--- config.mk ---
export PLATFORM = ihp-sg13g2
export DESIGN_NAME = param_computer_flat
export DESIGN_NICKNAME = d
export VERILOG_FILES = /design/src/rtl/param_computer_if.sv /design/src/rtl/param_computer.sv /design/src/flat_wrapper.sv
export SDC_FILE = /design/constraint.sdc
export NUM_CORES = 1
export LEC_CHECK = 0
export ABC_AREA = 1
export CORE_ASPECT_RATIO = 0.5
export CORE_UTILIZATION = 26
export DETAILED_ROUTE_END_ITERATION = 16
export DONT_BUFFER_PORTS = 1
export HOLD_SLACK_MARGIN = 0.05
export PLACE_DENSITY_LB_ADDON = 0.3
export RECOVER_POWER = 50
export SLEW_MARGIN = 10
export SYNTH_ARGS = -nofsm -noshare
export SYNTH_HDL_FRONTEND = slang
export SYNTH_SLANG_ARGS = --single-unit
--- constraint.sdc ---
create_clock -name CLK -period 1.8 [get_ports CLK]
set_clock_uncertainty 0.1 [all_clocks]
set_input_delay 0.54 -clock CLK [delete_from_list [all_inputs] [get_ports CLK]]
set_output_delay 0.54 -clock CLK [all_outputs]
set_load 0.01 [all_outputs]
--- src/rtl/param_computer_if.sv ---
// Program-load, run control and debug/status bundle of param_computer.
// The master side is the lab harness and the slave side is the CPU.
interface param_computer_if #(
  parameter int unsigned DW  = 8,
  parameter int unsigned RA  = 2,
  parameter int unsigned IMW = 5,
  parameter int unsigned IW  = 4 + 3 * RA + DW
);
  logic           RUN;
  logic           PROG_WE;
  logic [IMW-1:0] PROG_ADDR;
  logic [IW-1:0]  PROG_DATA;
  logic [RA-1:0]  DBG_SEL;
  logic [DW-1:0]  DBG_REG;
  logic [IMW-1:0] PC;
  logic [IW-1:0]  IR;
  logic [2:0]     STATE;
  logic           HALTED;
  logic [DW-1:0]  DATA_OUT;
  logic           MEM_WE;

  modport master (
    output RUN, PROG_WE, PROG_ADDR, PROG_DATA, DBG_SEL,
    input  DBG_REG, PC, IR, STATE, HALTED, DATA_OUT, MEM_WE
  );

  modport slave (
    input  RUN, PROG_WE, PROG_ADDR, PROG_DATA, DBG_SEL,
    output DBG_REG, PC, IR, STATE, HALTED, DATA_OUT, MEM_WE
  );
endinterface

--- src/rtl/param_computer.sv ---
// Multicycle register computer: fetch/execute FSM, loadable program memory, data memory.
// Define PARAM_COMPUTER_STEP_EN to add the STEP port (one instruction per STEP pulse).
module param_computer #(
  parameter int unsigned DW  = 8,
  parameter int unsigned RA  = 2,
  parameter int unsigned IMW = 5,
  parameter int unsigned DMW = 4
) (
  input  logic CLK,
  input  logic RST,
`ifdef PARAM_COMPUTER_STEP_EN
  input  logic STEP,
`endif
  param_computer_if.slave bus
);
  localparam int unsigned NREG = 2 ** RA;
  localparam int unsigned IW   = 4 + 3 * RA + DW;

  typedef enum logic [2:0] {
    S_IDLE  = 3'd0,
    S_FETCH = 3'd1,
    S_EXEC  = 3'd2,
    S_MEM   = 3'd3,
    S_HALT  = 3'd4
  } state_t;

  typedef enum logic [3:0] {
    OP_NOP = 4'h0, OP_MOV = 4'h1, OP_ADD = 4'h2, OP_SUB = 4'h3,
    OP_AND = 4'h4, OP_OR  = 4'h5, OP_XOR = 4'h6, OP_NOT = 4'h7,
    OP_LDI = 4'h8, OP_ADI = 4'h9, OP_LD  = 4'hA, OP_ST  = 4'hB,
    OP_BRZ = 4'hC, OP_BRN = 4'hD, OP_JMP = 4'hE, OP_HLT = 4'hF
  } op_t;

  state_t         state, state_next;
  logic [IMW-1:0] pc;
  logic [IW-1:0]  ir;
  logic [DW-1:0]  data_out;
  logic [DW-1:0]  regs [NREG];
  logic [IW-1:0]  pmem [2**IMW];
  logic [DW-1:0]  dmem [2**DMW];

  op_t            op;
  logic [RA-1:0]  da, aa, ba;
  logic [DW-1:0]  imm, ra_val, rb_val, alu, mem_rd;
  logic [DMW-1:0] maddr;
  logic [IMW-1:0] br_target;
  logic           step_ok, reg_we, mem_we, br_take;

`ifdef PARAM_COMPUTER_STEP_EN
  assign step_ok = STEP;
`else
  assign step_ok = 1'b1;
`endif

  assign op     = op_t'(ir[IW-1 -: 4]);
  assign da     = ir[DW+3*RA-1 -: RA];
  assign aa     = ir[DW+2*RA-1 -: RA];
  assign ba     = ir[DW+RA-1 -: RA];
  assign imm    = ir[DW-1:0];
  assign ra_val = regs[aa];
  assign rb_val = regs[ba];
  assign maddr  = ra_val[DMW-1:0];
  assign mem_rd = dmem[maddr];

  // Branch offset is sign-extended (or truncated) to PC width; PC already points past the branch.
  assign br_target = pc + IMW'($signed(imm));
  assign br_take   = ((op == OP_BRZ) && (ra_val == '0)) ||
                     ((op == OP_BRN) && ra_val[DW-1]);

  // A store coinciding with reset must not reach memory.
  assign mem_we = (state == S_EXEC) && (op == OP_ST) && !RST;

  always_comb begin
    alu    = '0;
    reg_we = 1'b0;
    case (op)
      OP_MOV: begin alu = ra_val;          reg_we = 1'b1; end
      OP_ADD: begin alu = ra_val + rb_val; reg_we = 1'b1; end
      OP_SUB: begin alu = ra_val - rb_val; reg_we = 1'b1; end
      OP_AND: begin alu = ra_val & rb_val; reg_we = 1'b1; end
      OP_OR:  begin alu = ra_val | rb_val; reg_we = 1'b1; end
      OP_XOR: begin alu = ra_val ^ rb_val; reg_we = 1'b1; end
      OP_NOT: begin alu = ~ra_val;         reg_we = 1'b1; end
      OP_LDI: begin alu = imm;             reg_we = 1'b1; end
      OP_ADI: begin alu = ra_val + imm;    reg_we = 1'b1; end
      default: ;
    endcase
  end

  always_comb begin
    state_next = state;
    case (state)
      S_IDLE:  if (bus.RUN) state_next = S_FETCH;
      S_FETCH: if (step_ok) state_next = S_EXEC;
      S_EXEC: begin
        if (op == OP_LD)       state_next = S_MEM;
        else if (op == OP_HLT) state_next = S_HALT;
        else                   state_next = S_FETCH;
      end
      S_MEM:   state_next = S_FETCH;
      S_HALT:  state_next = S_HALT;
      default: state_next = S_IDLE;
    endcase
  end

  always_ff @(posedge CLK) begin
    if (RST) state <= S_IDLE;
    else     state <= state_next;
  end

  always_ff @(posedge CLK) begin
    if (RST) begin
      pc       <= '0;
      ir       <= '0;
      data_out <= '0;
      for (int unsigned i = 0; i < NREG; i++) regs[RA'(i)] <= '0;
    end else begin
      case (state)
        S_FETCH: if (step_ok) begin
          ir <= pmem[pc];
          pc <= pc + IMW'(1);
        end
        S_EXEC: begin
          if (reg_we) regs[da] <= alu;
          if (br_take)            pc <= br_target;
          else if (op == OP_JMP)  pc <= IMW'(imm);
        end
        S_MEM: begin
          regs[da] <= mem_rd;
          data_out <= mem_rd;
        end
        default: ;
      endcase
    end
  end

  // Memories are deliberately left out of reset so a loaded program survives it.
  always_ff @(posedge CLK) begin
    if (mem_we) dmem[maddr] <= rb_val;
    if (bus.PROG_WE && ((state == S_IDLE) || (state == S_HALT)))
      pmem[bus.PROG_ADDR] <= bus.PROG_DATA;
  end

  assign bus.DBG_REG  = regs[bus.DBG_SEL];
  assign bus.PC       = pc;
  assign bus.IR       = ir;
  assign bus.STATE    = state;
  assign bus.HALTED   = (state == S_HALT);
  assign bus.DATA_OUT = data_out;
  assign bus.MEM_WE   = mem_we;
endmodule

--- src/flat_wrapper.sv ---
// flat-port wrapper written by rule: the top's interface ports become plain ports
module param_computer_flat 
#(
  parameter int unsigned DW  = 8,
  parameter int unsigned RA  = 2,
  parameter int unsigned IMW = 5,
  parameter int unsigned DMW = 4
)
  (CLK, RST, bus_RUN, bus_PROG_WE, bus_PROG_ADDR, bus_PROG_DATA, bus_DBG_SEL, bus_DBG_REG, bus_PC, bus_IR, bus_STATE, bus_HALTED, bus_DATA_OUT, bus_MEM_WE);
  param_computer_if #(.DW(DW), .RA(RA), .IMW(IMW)) bus_i ();
  input  logic CLK;
  input  logic RST;
  input wire logic [$bits(bus_i.RUN)-1:0] bus_RUN;
  input wire logic [$bits(bus_i.PROG_WE)-1:0] bus_PROG_WE;
  input wire logic [$bits(bus_i.PROG_ADDR)-1:0] bus_PROG_ADDR;
  input wire logic [$bits(bus_i.PROG_DATA)-1:0] bus_PROG_DATA;
  input wire logic [$bits(bus_i.DBG_SEL)-1:0] bus_DBG_SEL;
  output wire logic [$bits(bus_i.DBG_REG)-1:0] bus_DBG_REG;
  output wire logic [$bits(bus_i.PC)-1:0] bus_PC;
  output wire logic [$bits(bus_i.IR)-1:0] bus_IR;
  output wire logic [$bits(bus_i.STATE)-1:0] bus_STATE;
  output wire logic [$bits(bus_i.HALTED)-1:0] bus_HALTED;
  output wire logic [$bits(bus_i.DATA_OUT)-1:0] bus_DATA_OUT;
  output wire logic [$bits(bus_i.MEM_WE)-1:0] bus_MEM_WE;
  assign bus_i.RUN = bus_RUN;
  assign bus_i.PROG_WE = bus_PROG_WE;
  assign bus_i.PROG_ADDR = bus_PROG_ADDR;
  assign bus_i.PROG_DATA = bus_PROG_DATA;
  assign bus_i.DBG_SEL = bus_DBG_SEL;
  assign bus_DBG_REG = bus_i.DBG_REG;
  assign bus_PC = bus_i.PC;
  assign bus_IR = bus_i.IR;
  assign bus_STATE = bus_i.STATE;
  assign bus_HALTED = bus_i.HALTED;
  assign bus_DATA_OUT = bus_i.DATA_OUT;
  assign bus_MEM_WE = bus_i.MEM_WE;
  param_computer #(.DW(DW), .RA(RA), .IMW(IMW), .DMW(DMW)) u_core (.CLK(CLK), .RST(RST), .bus(bus_i));
endmodule
==> results.sh <==
export IMPL_status="finished with violations"
export IMPL_violations="max-fanout violations, negative setup slack"
export IMPL_p_int_w=0.0405
export IMPL_place_inst=5521
export IMPL_p_total_w=0.0511
export IMPL_p_per_area_nw_per_um2=571
export IMPL_root_buffer="buf_16"
export IMPL_p_clk_share_pct=31.2
export IMPL_setup_violations=274
export IMPL_clock_fmax_ghz=0.457
export IMPL_period_needed_ns=2.19
export IMPL_via_per_inst=5.92
export IMPL_crit_type="register to register"
export IMPL_slew_headroom_pct=80.9
export IMPL_core_um2=255000
export IMPL_cp_max_fo=6
export IMPL_avgSynthCellArea_um2=15.9
export IMPL_grt_pass1_vias=34300
export IMPL_wl_metal2_um=90700
export IMPL_grt_setup_unrepaired="true"
export IMPL_die_h_um=395
export IMPL_vdd_drop_max_mv=29.6
export IMPL_endpoint_kind="register"
export IMPL_grt_pass1_wl_um=264000
export IMPL_setup_ws_ns=-0.388
export IMPL_area_delta_synth_final_pct=33.1
export IMPL_synth_flop_cell="dfrbpq_1"
export IMPL_grt_max_degree=18
export IMPL_fillers=16400
export IMPL_ys_warn_count=1
export IMPL_yosysSeqAreaShare_pct=56.1
export IMPL_drv_fanout=1
export IMPL_wl_um=183000
export IMPL_yosysUniqueCellTypes=35
export IMPL_tightest_slew_ns=0.478
export IMPL_grt_usage_pct=7.72
export IMPL_yosysMostFrequentCell="nand2_1"
export IMPL_hold_path_class="primary input to register"
export IMPL_ys_ff_latch=770
export IMPL_synthCells=4223
export IMPL_cp_required_ns=1.94
export IMPL_overflow=0
export IMPL_dr_wl_metal4_um=5910
export IMPL_ctsHoldBuffers=0
export IMPL_yosys_area_top_type_share_pct=56.1
export IMPL_syn_cell_area_um2=67300
export IMPL_h_tree_depth=4
export IMPL_cpPeakStageDelay_ns=0.25
export IMPL_clk_pin_slew_ns=0.03
export IMPL_slowest_stage="dfrbpq_2"
export IMPL_initial_core_util_pct=26.3
export IMPL_cts_buffer_depth=3
export IMPL_synth_area_leaders="dfrbpq_1 56%, o21ai_1 12%, nand2_1 10%"
export IMPL_path_common_cell="nand2_2"
export IMPL_instances_no_fill=5730
export IMPL_num_rows=94
export IMPL_num_vias=33900
export IMPL_total_leakage_power_nw=10900
export IMPL_cts_inserted_buffers=114
export IMPL_power_frac_comb_pct=15.2
export IMPL_drt_initial_drc_count=1958
export IMPL_top_level_ports=73
export IMPL_wire_per_inst_um=31.9
export IMPL_drv_cap=0
export IMPL_antenna_left=0
export IMPL_io_buffers=0
export IMPL_cp_data_arrival_time_ns=2.33
export IMPL_place_congestion=0.461
export IMPL_tap_cells=0
export IMPL_antenna_found_initial=0
export IMPL_dp_hpwl_um=142000
export IMPL_path_cells="buf_2 > nand3_1 > nand2_2 > buf_1 > nand3_1 > nand2_1 > nand3_1 > nand2_2 > nand2_2 > nand2_2 > nand3_1 > nand2_2 > nand2_2 > nand2_2 > buf_1 > a21oi_2 > o21ai_1 > nand4_1 > nand2_2 > o21ai_1"
export IMPL_synth_common_cells="968 x nand2_1, 896 x o21ai_1, 770 x dfrbpq_1"
export IMPL_cts_num_sinks=770
export IMPL_cts_tree="built"
export IMPL_antenna_diode_count=0
export IMPL_maxSlewViolCount=0
export IMPL_clk_latency_ns=0.37
export IMPL_p_sw_share_pct=20.8
export IMPL_drt_pass1_iterations=5
export IMPL_drive_above_1_share_pct=15.0
export IMPL_timing_final_crit_share_pct=122
export IMPL_startpoint_type="register"
export IMPL_die_width_um=754
export IMPL_p_sw_w=0.0106
export IMPL_seq_power_share_pct=53.7
export IMPL_nets=5745
export IMPL_metal3_wirelength_um=86200
export IMPL_yosys_area_top_type="dfrbpq_1"
export IMPL_finalHoldViolCount=0
export IMPL_die_area_um2=298000
export IMPL_drc=0
[cell usage in the layout (no fill, tap or decap), drive strengths merged]
master	instances
or2	1
nand4	8
xnor2	7
nand2	989
and2	9
o21ai	896
and3	3
a21o	21
a221oi	75
a22oi	162
dfrbpq	770
nand3	118
nand3b	3
nor4	7
buf	1149
tiehi	770
a21oi	268
inv	193
nor3	35
nand2b	75
nor2	100
mux2	27
nor2b	42
xor2	2
[timing repair]
item                                    4_1_cts  5_1_grt
pin swaps                                    62      125
endpoints found under the setup margin      138      132
hold endpoints to repair                      0        0
setup buffers                                38       58
resized for setup                           144      232
[area by class of cell]
| class | count | area (um2) | area share (%) |
|---|---|---|---|
| flip-flops and latches | 770 | 37700 | 42.2 |
| repair buffers | 1019 | 13500 | 15.1 |
| inverters | 193 | 1130 | 1.26 |
| clock buffers | 130 | 5900 | 6.59 |
| tie cells | 770 | 5590 | 6.24 |
| multi-input cells | 2848 | 25700 | 28.7 |
[worst max-delay path: cells and delay by family, from the launching register on]
kind	cells	cell delay, ns
buffers and inverters	3	0.29
flip-flops	1	0.25
AO/OA/AOI/OAI	3	0.18
AND/OR/NAND/NOR	14	1.25
[power by group through the flow]
stage	registers, W	clock network [W]	logic (W)
after detailed placement	0.0276	0	0.00676
after global placement	0.0275	0	0.00667
after CTS	0.0274	0.0161	0.00709
after floorplan	0.0273	0	0.00377
final	0.0274	0.0159	0.00775
after global routing	0.0276	0.0167	0.00851
[final timing paths]
path / from / slack (ns) / cells past startpoint / end
setup / recovery: u_core.bus.IR[9] / -0.39 / 20 / u_core.regs[1][5]
hold / removal: RST / 0.14 / 1 / u_core.bus.PC[0]
setup reg to reg: u_core.bus.IR[9] / -0.39 / 20 / u_core.regs[1][5]
hold reg to reg: u_core.pmem[1][5] / 0.18 / 2 / u_core.pmem[1][5]
[per-layer routing]
| layer | track usage, % | part of all wire, % |
|---|---|---|
| Metal2 | 17.5 | 50 |
| Metal4 | 0.334 | 3.2 |
| Metal3 | 13.4 | 47 |
| Metal5 | 0 | 0.00055 |
[cells by family (layout without fill, tap and decap cells)]
kind of cell	Yosys count	in the layout	share of synthesized area [%]
simple gates	1390	1390	16.0
flops	770	770	56.1
mux	27	27	0.728
compound gates	1422	1422	20.3
other cells	1	770	0.0108
buf+inv	604	1342	6.64
xor+xnor	9	9	0.194
[stage by stage]
stage	utilization, %	TNS [ns]	instance area (um2)	hold slack [ns]	setup WS [ns]
after floorplan	-	-3.22	72900	0.166	-0.0739
after global placement	31.6	-28.29	80800	0.175	-0.366
after detailed placement	31.6	-34.92	80800	0.177	-0.399
after CTS	34.3	-5.87	87700	0.0950	-0.347
after global routing	35.0	-81.56	89500	0.0622	-0.586
final	35.0	-15.41	89500	0.138	-0.388
[state kept, by name, indices dropped and copies added (netlist names)]
signal	flops
u_core.bus.DATA_OUT	8
u_core.bus.STATE	3
u_core.dmem	128
u_core.bus.PC	5
u_core.regs	32
u_core.pmem	576
u_core.bus.IR	18
(Power assumes the default switching activity.)
